**src/rtl/enfasi_pkg.sv**
```systemverilog
// Shared types and constants for the de-emphasis receive path.
// Latency: n/a (declarations only).
// Backpressure: n/a.
//
// Contents:
//   sample_t    12-bit signed Q1.10 sample
//   FRAC        fractional bits of samples and coefficients
//   SMAX/SMIN   representable sample range
//   sat12()     clamp a 15-bit intermediate sum onto the sample range
package enfasi_pkg;

    typedef logic signed [11:0] sample_t;

    localparam int      FRAC = 10;
    localparam sample_t SMAX = 12'sh7FF;   //  2047
    localparam sample_t SMIN = 12'sh800;   // -2048

    // Clamp a widened sum back into a sample. The 15-bit input covers the
    // full range of x + fb, so no wrap can occur before the comparison.
    function automatic sample_t sat12(input logic signed [14:0] s);
        sample_t r;
        if (s > 15'(SMAX)) begin
            r = SMAX;
        end else if (s < 15'(SMIN)) begin
            r = SMIN;
        end else begin
            r = s[11:0];
        end
        return r;
    endfunction

endpackage

```
**src/rtl/deenfasi_dp.sv**
```systemverilog
// Combinational recursion datapath: y = clamp(x + round(A * y_prev)).
// Latency: 0 cycles (pure combinational).
// Backpressure: none; evaluates every cycle, the caller decides when to use it.
//
// Ports:
//   i_x      current input sample x[n], signed Q1.10
//   i_yprev  previous valid output y[n-1], signed Q1.10
//   o_y      new output y[n], clamped to the sample range
//   o_ovf    high when o_y is a clamped value
module deenfasi_dp #(
    parameter int                 FRAC = 10,
    parameter logic signed [11:0] A    = 12'sd960
) (
    input  logic signed [11:0] i_x,
    input  logic signed [11:0] i_yprev,
    output logic signed [11:0] o_y,
    output logic               o_ovf
);

    import enfasi_pkg::*;

    // Product of two 12-bit signed operands needs 24 bits; everything
    // downstream is kept at that width so no intermediate can wrap.
    localparam int PW = 24;

    // Half an LSB of the output scale: adding it before the arithmetic
    // shift gives round-half-up (toward +inf) for both signs.
    localparam logic signed [PW-1:0] RND  = PW'(2 ** (FRAC - 1));
    localparam logic signed [PW-1:0] MAXW = PW'(SMAX);
    localparam logic signed [PW-1:0] MINW = PW'(SMIN);

    logic signed [PW-1:0] w_a;
    logic signed [PW-1:0] w_yp;
    logic signed [PW-1:0] w_x;
    logic signed [PW-1:0] w_prod;
    logic signed [PW-1:0] w_fb;
    logic signed [PW-1:0] w_sum;

    assign w_a    = PW'(A);
    assign w_yp   = PW'(i_yprev);
    assign w_x    = PW'(i_x);

    assign w_prod = w_a * w_yp;
    assign w_fb   = (w_prod + RND) >>> FRAC;
    assign w_sum  = w_x + w_fb;

    // |x + fb| < 4096, so the low 15 bits carry the full value into sat12.
    assign o_y    = sat12(w_sum[14:0]);
    assign o_ovf  = (w_sum > MAXW) || (w_sum < MINW);

endmodule

```
**src/rtl/deenfasi_iir.sv**
```systemverilog
// First-order de-emphasis IIR, y[n] = x[n] + A*y[n-1], inverse of the tx pre-emphasis FIR.
// Latency: 2 edges from p/p_valid to q/q_valid; one sample per clock sustained.
// Backpressure: none; every valid sample is accepted, clear drops the sample presented with it.
//
// Ports:
//   clk      system clock, rising edge
//   rst      asynchronous active-low reset
//   p_valid  p carries a new sample this cycle
//   p        input sample x[n], signed Q1.10
//   clear    synchronous clear of pipeline, filter state and sat flag
//   q        output sample y[n], signed Q1.10, saturated
//   q_valid  one-cycle pulse: q was updated at the last edge
//   sat      sticky: some output was clamped since reset/clear
module deenfasi_iir #(
    parameter int                   W    = 12,
    parameter int                   FRAC = 10,
    parameter logic signed [W-1:0]  A    = 12'sd960
) (
    input  logic                clk,
    input  logic                rst,
    input  logic                p_valid,
    input  logic signed [W-1:0] p,
    input  logic                clear,
    output logic signed [W-1:0] q,
    output logic                q_valid,
    output logic                sat
);

    // Stage-1 capture of the incoming sample.
    logic signed [W-1:0] r_x;
    logic                r_v1;

    // Stage-2 output register; it is also the y[n-1] state of the recursion.
    logic signed [W-1:0] r_q;
    logic                r_qv;
    logic                r_sat;

    logic signed [W-1:0] w_y;
    logic                w_ovf;

    deenfasi_dp #(
        .FRAC (FRAC),
        .A    (A)
    ) u_dp (
        .i_x     (r_x),
        .i_yprev (r_q),
        .o_y     (w_y),
        .o_ovf   (w_ovf)
    );

    // Stage 1: x only moves on a valid sample so it is stable for stage 2.
    always_ff @(posedge clk or negedge rst) begin
        if (!rst) begin
            r_x  <= '0;
            r_v1 <= 1'b0;
        end else if (clear) begin
            // Sample arriving with clear is discarded.
            r_v1 <= 1'b0;
        end else begin
            r_v1 <= p_valid;
            if (p_valid) begin
                r_x <= p;
            end
        end
    end

    // Stage 2: the recursion always feeds back the last valid output, so
    // gaps in p_valid leave the filter state untouched.
    always_ff @(posedge clk or negedge rst) begin
        if (!rst) begin
            r_q   <= '0;
            r_qv  <= 1'b0;
            r_sat <= 1'b0;
        end else if (clear) begin
            r_q   <= '0;
            r_qv  <= 1'b0;
            r_sat <= 1'b0;
        end else begin
            r_qv <= r_v1;
            if (r_v1) begin
                r_q <= w_y;
                if (w_ovf) begin
                    r_sat <= 1'b1;
                end
            end
        end
    end

    assign q       = r_q;
    assign q_valid = r_qv;
    assign sat     = r_sat;

endmodule

```
**config.mk**
```make
export PLATFORM = ihp-sg13g2
export DESIGN_NAME = deenfasi_iir
export DESIGN_NICKNAME = d
export VERILOG_FILES = /design/src/rtl/enfasi_pkg.sv /design/src/rtl/deenfasi_dp.sv /design/src/rtl/deenfasi_iir.sv
export SDC_FILE = /design/constraint.sdc
export NUM_CORES = 1
export LEC_CHECK = 0
export ABC_AREA = 1
export BUFFER_PORTS_ARGS = -buffer_cell sg13g2_buf_2
export CAP_MARGIN = 20
export CORE_AREA = 22 22 129 132
export CTS_BUF_LIST = sg13g2_buf_8
export CTS_CLUSTER_DIAMETER = 30
export DETAILED_ROUTE_END_ITERATION = 10
export DIE_AREA = 0 0 151 154
export HOLD_SLACK_MARGIN = 0.03
export PLACE_DENSITY = 0.74
export SLEW_MARGIN = 15
export SYNTH_ARGS = -nofsm -noshare
export SYNTH_HDL_FRONTEND = slang
export SYNTH_SLANG_ARGS = --single-unit
export TNS_END_PERCENT = 50
```
**constraint.sdc**
```tcl
create_clock -name clk -period 3.2 [get_ports clk]
set_input_delay 0.48 -clock clk [delete_from_list [all_inputs] [get_ports clk]]
set_output_delay 0.48 -clock clk [all_outputs]
set_load 0.01 [all_outputs]
```
# After elaboration in Yosys (flattened, before gate mapping)
# Cells that the tools add are included.
# op_classes
n_reduce_logical	5
order_cmp	4
muxes	9
bitwise_logic	1
n_mul	1
add_sub_neg	2
# ops
op	count
2-to-1 mux 12 bit	4
adder 23 x 11 -> 24 bit (second input constant)	1
> comparator 24 x 12 -> 1 bit (second input constant)	1
less-than comparator 24 x 12 -> 1 bit (second input constant)	1
multiplier 5 x 12 -> 17 bit (first input constant)	1
adder 12 x 14 -> 15 bit	1
> comparator 15 x 12 -> 1 bit (second input constant)	1
less-than comparator 15 x 12 -> 1 bit (second input constant)	1
2-to-1 mux 1 bit	5
AND reduction 2 bit	2
nonzero test 2 bit	2
logical OR 1 bit	1
inverter 1 bit	1
# totals
register_bits	27
out_inout_bits	14
word_cells	27
in_bits	16

# Logic depth before layout (Yosys ltp)
# Gate-level depths: netlist of run 1.
# depth
ltp_word	8
depth_mapped	42
ltp_nobuf	40

# Cells and area by module
# From an unflattened synthesis of run 1, not the netlist that was laid out.
# unflattened
hier_cells	466
hier_area_um2	5444.9
# modules_own_cells
module	seq_area_each_um2	cells_per_inst	instances	area_each_um2
deenfasi_dp	0.0	353	1	3307.5
deenfasi_iir	1322.7	113	1	2137.4

# Least setup slack after synthesis of run 1
# OpenSTA, ideal clock, no wires.
# synth_timing
kind	register -> register
from	reg r_q[2], in the netlist q[2]
to	reg r_q[1], in the netlist q[1]
path_slack_ns	0.388
synth_period_minus_slack_ns	2.812
setup_ns	0.117
path_buffers	2
required_time_ns	3.083
path_stages_with_launch	36
arrival_ns	2.695
cell_sequence	dfrbpq_1 > buf_16 > xor2_1 > nand2_2 > nand2_2 > nand2_2 > nand2_1 > nand2_2 > nand2_1 > nand2_2 > nand2_1 > nand2_2 > nand2_1 > nand2_2 > nand2_2 > nand2_2 > nand2_2 > nand2_2 > xnor2_1 > nor2_2 > nor2b_2 > nand2_2 > inv_2 > nand2_2 > nor2_2 > xnor2_1 > xnor2_1 > nand3_1 > nand2_2 > nand3_1 > a21oi_2 > nand3_1 > buf_4 > nand2_2 > nand2_2 > nand2_2
# synth_between
elab_chain_len	8
elab_cells_between_ends	9
classes_between	add/sub: 2; mul: 1; order compare: 2; mux: 4
# synth_rtl
item	line_no	text
start, declared	deenfasi_iir.sv:34	logic signed [W-1:0] r_q;
start signal, assigned	deenfasi_iir.sv:81	r_q <= w_y;
multiplier 5 x 12 -> 17 bit *	deenfasi_dp.sv:43	assign w_prod = w_a * w_yp;
adder 23 x 11 -> 24 bit *	deenfasi_dp.sv:44	assign w_fb = (w_prod + RND) >>> FRAC;
adder 12 x 14 -> 15 bit *	deenfasi_dp.sv:45	assign w_sum = w_x + w_fb;
less-than comparator 15 x 12 -> 1 bit	enfasi_pkg.sv:24	end else if (s < 15'(SMIN)) begin
2-to-1 mux 12 bit	enfasi_pkg.sv:24	
2-to-1 mux 12 bit *	enfasi_pkg.sv:22	if (s > 15'(SMAX)) begin
2-to-1 mux 12 bit *	deenfasi_iir.sv:80	if (r_v1) begin
2-to-1 mux 12 bit *	deenfasi_iir.sv:74	end else if (clear) begin
# Every way passes the cells marked *; elsewhere a longest branch is shown, timed or not. The select of a mux whose other input is x is not followed.
# A chain may end at the register's enable or synchronous reset.

# Worst setup path after layout of run 1
# layout_timing
from	reg r_q[2], in the netlist q[2]
to	reg r_q[6], in the netlist q[6]
# The elaborated chain is that of the path after synthesis.

==> run metrics, run 1 <==
most common cell after layout, fill and taps aside nand2_1; die height 154 µm; max-fanout violation count 0; Port-buffer cells 29; Final min period about 3.2 ns; antenna violations before repair 0; register area share after synthesis a little under a quarter; hpwl dp 7.79 mm; syn nets 480; CP Capture Type register; total CTS buffers 5; first-pass GRT wire length 15.7 mm; DR pass1 iterations 4; Crit path largest cell delay about 0.24 ns; Die Wd roughly 150 µm; pre-CTS WS -0.0446 ns; full die area 23300 µm²; total grt overflow 0; Metal4 wire len 289 µm; CTS root buf buf_8; commonest cells after routing, fill and taps aside 92 x nand2_1, 65 x nand2_2, 45 x nand3_1, 38 x nor2_1, 37 x buf_1; ratio of cells with drive above 1 in the final layout approximately a quarter; syn avg cell area 12.0 µm²; Nets 540; Skew-Pair Late Insertion Delay around 0.14 ns; Sink Count 27; GP Congestion about 0.51; Starting Density approximately half; fillcell total a little under 700; Core ar. around 11000 µm²; #FFs+latches synth 27; Final ANT Viol Nets 0; largest net degree at the start of global routing 9; total number of vias 2856; num rows 28; vias per inst between 5 and 6; most used cell, CP nand2_2; Ant. Diodes 0; WL Metal3 just over 4 mm; area grow syn2layout 8.00%; ys flop type dfrbpq_1; CTS tree done; fmax 314 MHz; vias in the first global route 2785; Residual DRC 0; maxcap violations 0; # H-tree levels 2; Hold WC Path Type register to register; Slew Limit Fails 0; Placed Area roughly 5700 µm²; critical path type register to register; TAP cells 0; cells after synthesis roughly 460; hold_buf cts 0; Ports 30; Setup Viol. Count Final 0; CP Launch Type register; Synth cell types 30; required time of the worst setup path 3.23 ns; Tot GR Track Use between 5 and 6%; Metal2 WL 5.19 mm; starting DRC count in detailed routing 139; mean routed wirelength per cell between 15 and 20 µm; Routed WL around 9.6 mm; synthesized area approximately 5600 µm²; unrepaired setup endpoints after global routing yes; endpoints failing hold 0; warnings from Yosys 1; Reg clk slew, reported paths roughly 0.03 ns; Worst Skew approximately 0.0038 ns; Setup WS post-layout 0.0155 ns; worst slew pin tran roughly 0.24 ns; crit path max-delay cell type dfrbpq_2; worst-path fanout max 8; maximum root-to-sink buffer count 2; Critical Path AT between 3 and 4 ns; status finished clean; reg-to-reg slack, setup about 0.016 ns; Worst slew margin ~90%; final worst path period share 99.5%; final instance area between 5000 and 6000 µm²
-- worst paths after layout --
path / start / end / cells after the start
max: q[2] / q[6] / 33
min: sat / sat / 2
max reg2reg: q[2] / q[6] / 33
min reg2reg: sat / sat / 2
max in group asynchronous: rst / q[5] / 3
min in group asynchronous: rst / r_x[9] / 1
-- timing repair --
action                     CTS  global route
pin swaps                    0            21
setup buffers                0            22
setup endpoints to repair   11            13
resized for setup            3            12
-- area by class of cell --
| class | instances | area, µm² | share of cell area [%] |
|---|---|---|---|
| Clock inverter | 1 | 5.44 | 0.0907 |
| Inverter | 42 | 263 | 4.39 |
| Multi-Input combinational cell | 377 | 3670 | 61.2 |
| Sequential cell | 27 | 1330 | 22.2 |
| Clock buffer | 5 | 118 | 1.97 |
| Timing Repair Buffer | 71 | 611 | 10.2 |
-- layer usage --
metal / GRT usage, % / up-vias / part of all wire (%)
Metal3: 9.13 / 58 / 43
Metal1: - / 1603 / -
Metal5: 0 / - / 0
Metal2: 13.7 / 1195 / 54
Metal4: 0 / 0 / 3.0
-- cell families after synthesis --
kind of cell / Yosys count / share of synthesized area (%)
buf+inv: 60 / 10.6
compound gates: 52 / 9.01
flops: 27 / 23.8
mux: 5 / 1.63
simple gates: 274 / 42.9
xor+xnor: 46 / 12.0
-- flip-flops by register name, summed over array words and instances, names as in the netlist --
name     count
q           12
q_valid      1
r_v1         1
r_x         12
sat          1
-- metrics by stage --
stage                     instances  utilization, %  TNS [ns]  hold slack (ns)
final                           523            53.2         0            0.298
after CTS                       501            51.3         0            0.300
after detailed placement        495            50.1    -0.265            0.291
after floorplan                 464               -         0            0.274
after global placement          495            50.1         0            0.277
after global routing            523            53.2     -3.20            0.315
-- synthesized netlist by cell type, types with 3 or more instances --
master	instances	share of area (%)
nand2_2	62	12
xor2_1	12	3.1
nand2b_1	6	0.98
nand2_1	95	12
buf_4	5	1.3
nand3_1	45	7.4
nor2b_1	16	2.6
inv_1	33	3.2
a21oi_1	30	4.9
inv_2	6	0.78
buf_1	3	0.39
a21o_1	4	0.91
a22oi_1	5	0.98
o21ai_1	12	2.0
dfrbpq_1	27	24
buf_8	4	1.7
nor2_2	4	0.78
nor2_1	38	5.0
mux2_1	5	1.6
xnor2_1	34	8.9
-- critical path, delay by kind of cell, from the launching register on --
| family | cells | cell delay [ns] |
|---|---|---|
| buffers and inverters | 5 | 0.48 |
| AO/OA/AOI/OAI | 3 | 0.26 |
| XOR/XNOR | 3 | 0.43 |
| flip-flops | 1 | 0.24 |
| AND/OR/NAND/NOR | 22 | 1.67 |
Power of run 1 is left out: the tool's default activity adds up to more than one toggle a clock period on the data nets, which glitch-free logic cannot reach.
==> run 2, diff against run 1 <==
- CAP_MARGIN: 20 -> 30
- GPL_TIMING_DRIVEN: not set -> 0
==> run metrics, run 2 (synthesis gave the netlist of run 1 again) <==
status finished with violations; failing checks setup timing; Routed WL 11.0 mm (+15%); required time of the worst setup path 3.23 ns (about the same); Hold WC Path Type register to register; endpoints failing hold 0 (unchanged); die height 154 µm (unchanged); vias per inst 5.62 (+2.8%); most used cell, CP nand2_2; CTS root buf buf_8; Starting Density 49.2% (unchanged); total number of vias 3145 (+10%); CP Capture Type register; Setup WS post-layout -0.0635 ns (-0.0790 ns); WHS 0.294 ns (-0.00408 ns); total CTS buffers 5 (unchanged); final worst path period share 102% (+2.5 points); pre-CTS WS -0.393 ns (-0.348 ns); worst-path fanout max 8 (unchanged); crit path max-delay cell type dfrbpq_2; Setup Viol. Count Final 10 (+10); Ports 30 (unchanged); # H-tree levels 2 (unchanged); Reg clk slew, reported paths 0.03 ns (about the same); TAP cells 0 (unchanged); maxcap violations 0 (unchanged); fillcell total 647 (-5.0%); Final ANT Viol Nets 0 (unchanged); antenna violations before repair 0 (unchanged); CTS tree done; fmax 306 MHz (-2.4%); CP Launch Type register; Ant. Diodes 0 (unchanged); WL Metal3 4.51 mm (+10%); starting DRC count in detailed routing 189 (+36%); full die area 23300 µm² (unchanged); Final TNS setup -0.483 ns (-0.483 ns); vias in the first global route 2914 (+4.6%); commonest cells after routing, fill and taps aside 79 x nand2_2, 78 x nand2_1, 58 x buf_1, 45 x nand3_1; Final min period 3.26 ns (+0.0790 ns); Residual DRC 0 (unchanged); Sink Count 27 (unchanged); first-pass GRT wire length 17.0 mm (+8.3%); Slew Limit Fails 0 (unchanged); Die Wd 151 µm (unchanged); reg-to-reg slack, setup -0.06 ns (-0.08 ns); Crit path largest cell delay 0.20 ns (-0.04 ns); critical path type register to register; maximum root-to-sink buffer count 2 (unchanged); hold_buf cts 0 (unchanged); ratio of cells with drive above 1 in the final layout 29.1% (+4.3 points); hpwl dp 8.42 mm (+8.2%); total grt overflow 0 (unchanged); max-fanout violation count 0 (unchanged); Worst Skew 0.00419 ns (+0.000422 ns); Worst slew margin 89.9% (-0.39 points); GP Congestion 0.507 (-0.59%); Critical Path AT 3.29 ns (+0.08 ns); Metal2 WL 5.97 mm (+15%); largest net degree at the start of global routing 9 (unchanged); DR pass1 iterations 4 (unchanged); most common cell after layout, fill and taps aside nand2_2; Metal4 wire len 514 µm (+78%); Core ar. 11300 µm² (unchanged); multi-input logic area 3740 µm² (+1.9%); mean routed wirelength per cell 19.6 µm (+7.3%); num rows 28 (unchanged); Port-buffer cells 29 (unchanged); Nets 577 (+6.9%); Reg area 1330 µm² (unchanged); Skew-Pair Late Insertion Delay 0.15 ns (about the same); worst slew pin tran 0.254 ns (+0.00979 ns); Tot GR Track Use 6.31% (+0.70 points); unrepaired setup endpoints after global routing yes; area grow syn2layout 18.3%
[run 2: changes by cell type in the layout (fill, tap and decap cells not counted)]
cell / change
buf_2: +3
a21oi_1: -1
buf_8: +1
buf_4: +6
nor2_2: +4
a21oi_2: +1
buf_16: +4
nand2_2: +14
nand2_1: -14
dlygate4sd2_1: +2
buf_1: +21
nor2_1: -4
[run 2: path summary, 6_finish.rpt]
| kind | from | endpoint | depth (start not counted) |
|---|---|---|---|
| max in group asynchronous | rst | r_x[11] | 3 |
| worst max register to register | q[1] | q[4] | 34 |
| worst min-delay path | sat | sat | 2 |
| min in group asynchronous | rst | q[8] | 2 |
| worst min register to register | sat | sat | 2 |
| worst max-delay path | q[1] | q[4] | 34 |
[run 2: critical path: cells and delay by family, from the launching register on]
| kind | cells | cell delay, ns |
|---|---|---|
| AOI/OAI and AO/OA | 2 | 0.28 |
| buffers and inverters | 5 | 0.49 |
| and+or+nand+nor | 25 | 1.92 |
| DFF | 1 | 0.20 |
| xor gates and xnor gates | 2 | 0.24 |
[run 2: layer usage]
layer	track usage, %	part of all wire [%]
Metal2	16.0	54
Metal3	9.63	41
Metal4	0.315	4.7
Metal5	0	0.0091
[run 2: metrics by stage]
step | utilization (%) | instances | cell area, µm²
floorplan | - | 464 | 5550
global placement | 51.6 | 493 | 5820
detailed placement | 52.6 | 509 | 5930
CTS | 55.8 | 535 | 6290
global route | 58.3 | 560 | 6570
finish | 58.3 | 560 | 6570
[run 2: timing repair]
| item | in CTS | in global routing |
|---|---|---|
| pin swaps | 14 | 39 |
| gates resized for setup | 16 | 27 |
| setup endpoints to repair | 12 | 13 |
| setup buffers | 21 | 26 |
[run 2: area by class of cell]
cell class | instances | area share, %
inverter | 42 | 4.00
clock inverter | 1 | 0.0829
clock buffer | 5 | 1.80
sequential | 27 | 20.2
buffer | 17 | 4.61
timing repair buffer | 91 | 12.3
multi-input combinational | 377 | 56.9
Power of run 2 is left out for the same reason.
==> run 3, diff against run 2 <==
- SKIP_CTS_REPAIR_TIMING: not set -> 1
- SKIP_LAST_GASP: not set -> 1
==> run metrics, run 3 (synthesis gave the netlist of run 1 again) <==
status finished with violations; Placed Area 5930 µm² (unchanged); Nets 557 (-3.5%); Setup WS post-layout -0.0953 ns (-0.0318 ns); Worst R2R Path Depth 35 (+2.9%); Starting Density 49.2% (unchanged); Non-Filler Instances 540 (-3.6%); antenna violations before repair 0 (unchanged); # H-tree levels 2 (unchanged); fmax 303 MHz (-0.96%); Routed WL 10.6 mm (-4.0%); most used cell, CP nand2_2; max-fanout violation count 0 (unchanged); required time of the worst setup path 3.23 ns (about the same); unrepaired setup endpoints after global routing yes; pre-CTS WS -0.393 ns (unchanged); Inst Count DP 509 (unchanged); vias per inst 5.58 (-0.68%); crit path max-delay cell type dfrbpq_2; final instance area 6340 µm² (-3.4%); Slew Limit Fails 0 (unchanged); Skew-Pair Late Insertion Delay 0.14 ns (about the same); Final min period 3.30 ns (+0.0318 ns); first-pass GRT wire length 16.2 mm (-4.9%); num rows 28 (unchanged); Core ar. 11300 µm² (unchanged); hpwl dp 8.42 mm (unchanged); full die area 23300 µm² (unchanged); worst slew pin tran 0.252 ns (-0.00264 ns); total grt overflow 0 (unchanged); starting DRC count in detailed routing 233 (+23%); worst hold endpoint sat; Reg clk slew, reported paths 0.03 ns (about the same); Residual DRC 0 (unchanged); Worst Skew 0.00326 ns (-0.000929 ns); CP Launch Type register; area grow syn2layout 14.2%; Critical Path AT 3.33 ns (+0.04 ns); reg-to-reg slack, setup -0.1 ns (-0.03 ns); maxcap violations 0 (unchanged); CTS tree done; Final ANT Viol Nets 0 (unchanged); Hold WC Path Type register to register; final worst path period share 103% (+0.99 points); Sink Count 27 (unchanged); vias in the first global route 2794 (-4.1%); Ports 30 (unchanged); commonest cells after routing, fill and taps aside 90 x nand2_1, 67 x nand2_2, 45 x nand3_1, 38 x buf_1, 37 x nor2_1; mean routed wirelength per cell 19.6 µm (-0.41%); Setup Viol. Count Final 10 (unchanged); GP Congestion 0.507 (unchanged); most common cell after layout, fill and taps aside nand2_1; worst-path fanout max 7 (-1); failing checks setup timing; total CTS buffers 5 (unchanged); endpoints failing hold 0 (unchanged); ratio of cells with drive above 1 in the final layout 27.0% (-2.1 points); FF-to-FF End q[10]; maximum root-to-sink buffer count 2 (unchanged); RR Startpoint q[1]; largest net degree at the start of global routing 9 (unchanged); worst hold path stage count 2 (unchanged); Worst slew margin 90.0% (+0.11 points); CTS root buf buf_8; Die Wd 151 µm (unchanged); CP Capture Type register; Tot GR Track Use 5.98% (-0.32 points); TAP cells 0 (unchanged); DR pass1 iterations 4 (unchanged); die height 154 µm (unchanged); Crit path largest cell delay 0.21 ns (about the same); Ant. Diodes 0 (unchanged); critical path type register to register; Port-buffer cells 29 (unchanged); total number of vias 3012 (-4.2%); hold_sp sat
[run 3: cell types whose count changed in the layout (fill, tap and decap cells not counted), moves of 2 or more]
cell | before | now
buf_1 | 58 | 38
nand2_1 | 78 | 90
nand2_2 | 79 | 67
nor2_1 | 34 | 37
nor2_2 | 8 | 5
a21oi_1 | 27 | 29
a21oi_2 | 4 | 2
buf_8 | 8 | 10
[run 3: worst max path at each step]
stage          start  endpoint  depth (start not counted)
2_1_floorplan   q[2]      q[1]                         35
3_3_place_gp    q[2]      q[4]                         30
3_5_place_dp    q[4]     q[10]                         32
4_1_cts         q[4]      q[4]                         32
5_1_grt         q[2]      q[4]                         36
6_report        q[1]     q[10]                         35
[run 3: area by class of cell]
class / instances / area [µm²]
plain buffers: 18 / 327
inverters: 42 / 265
multi-input cells: 377 / 3670
clock inverters: 1 / 5.44
flip-flops and latches: 27 / 1330
fillers: 666 / 4930
clock buffers: 5 / 118
repair buffers: 70 / 628
[run 3: routing by layer]
metal / wire length (µm) / up-vias / GRT usage [%]
Metal1: - / 1641 / -
Metal2: 5680 / 1309 / 14.8
Metal3: 4420 / 62 / 9.40
Metal4: 455 / 0 / 0.295
Metal5: 0 / - / 0
[run 3: per-stage QoR]
| stage | hold slack (ns) | utilization (%) | TNS (ns) |
|---|---|---|---|
| 2_1_floorplan | 0.274 | - | 0 |
| 3_3_place_gp | 0.286 | 51.6 | 0 |
| 3_5_place_dp | 0.279 | 52.6 | -3.59 |
| 4_1_cts | 0.299 | 53.7 | -4.06 |
| 5_1_grt | 0.326 | 56.3 | -4.86 |
| 6_report | 0.292 | 56.3 | -0.804 |
[run 3: worst max-delay path: cells and delay by family (launching register included)]
family	cells	cell delay (ns)
buffers and inverters	9	0.64
xor gates and xnor gates	3	0.43
DFF	1	0.21
and+or+nand+nor	21	1.75
AOI/OAI and AO/OA	2	0.16
Power of run 3 is left out for the same reason.
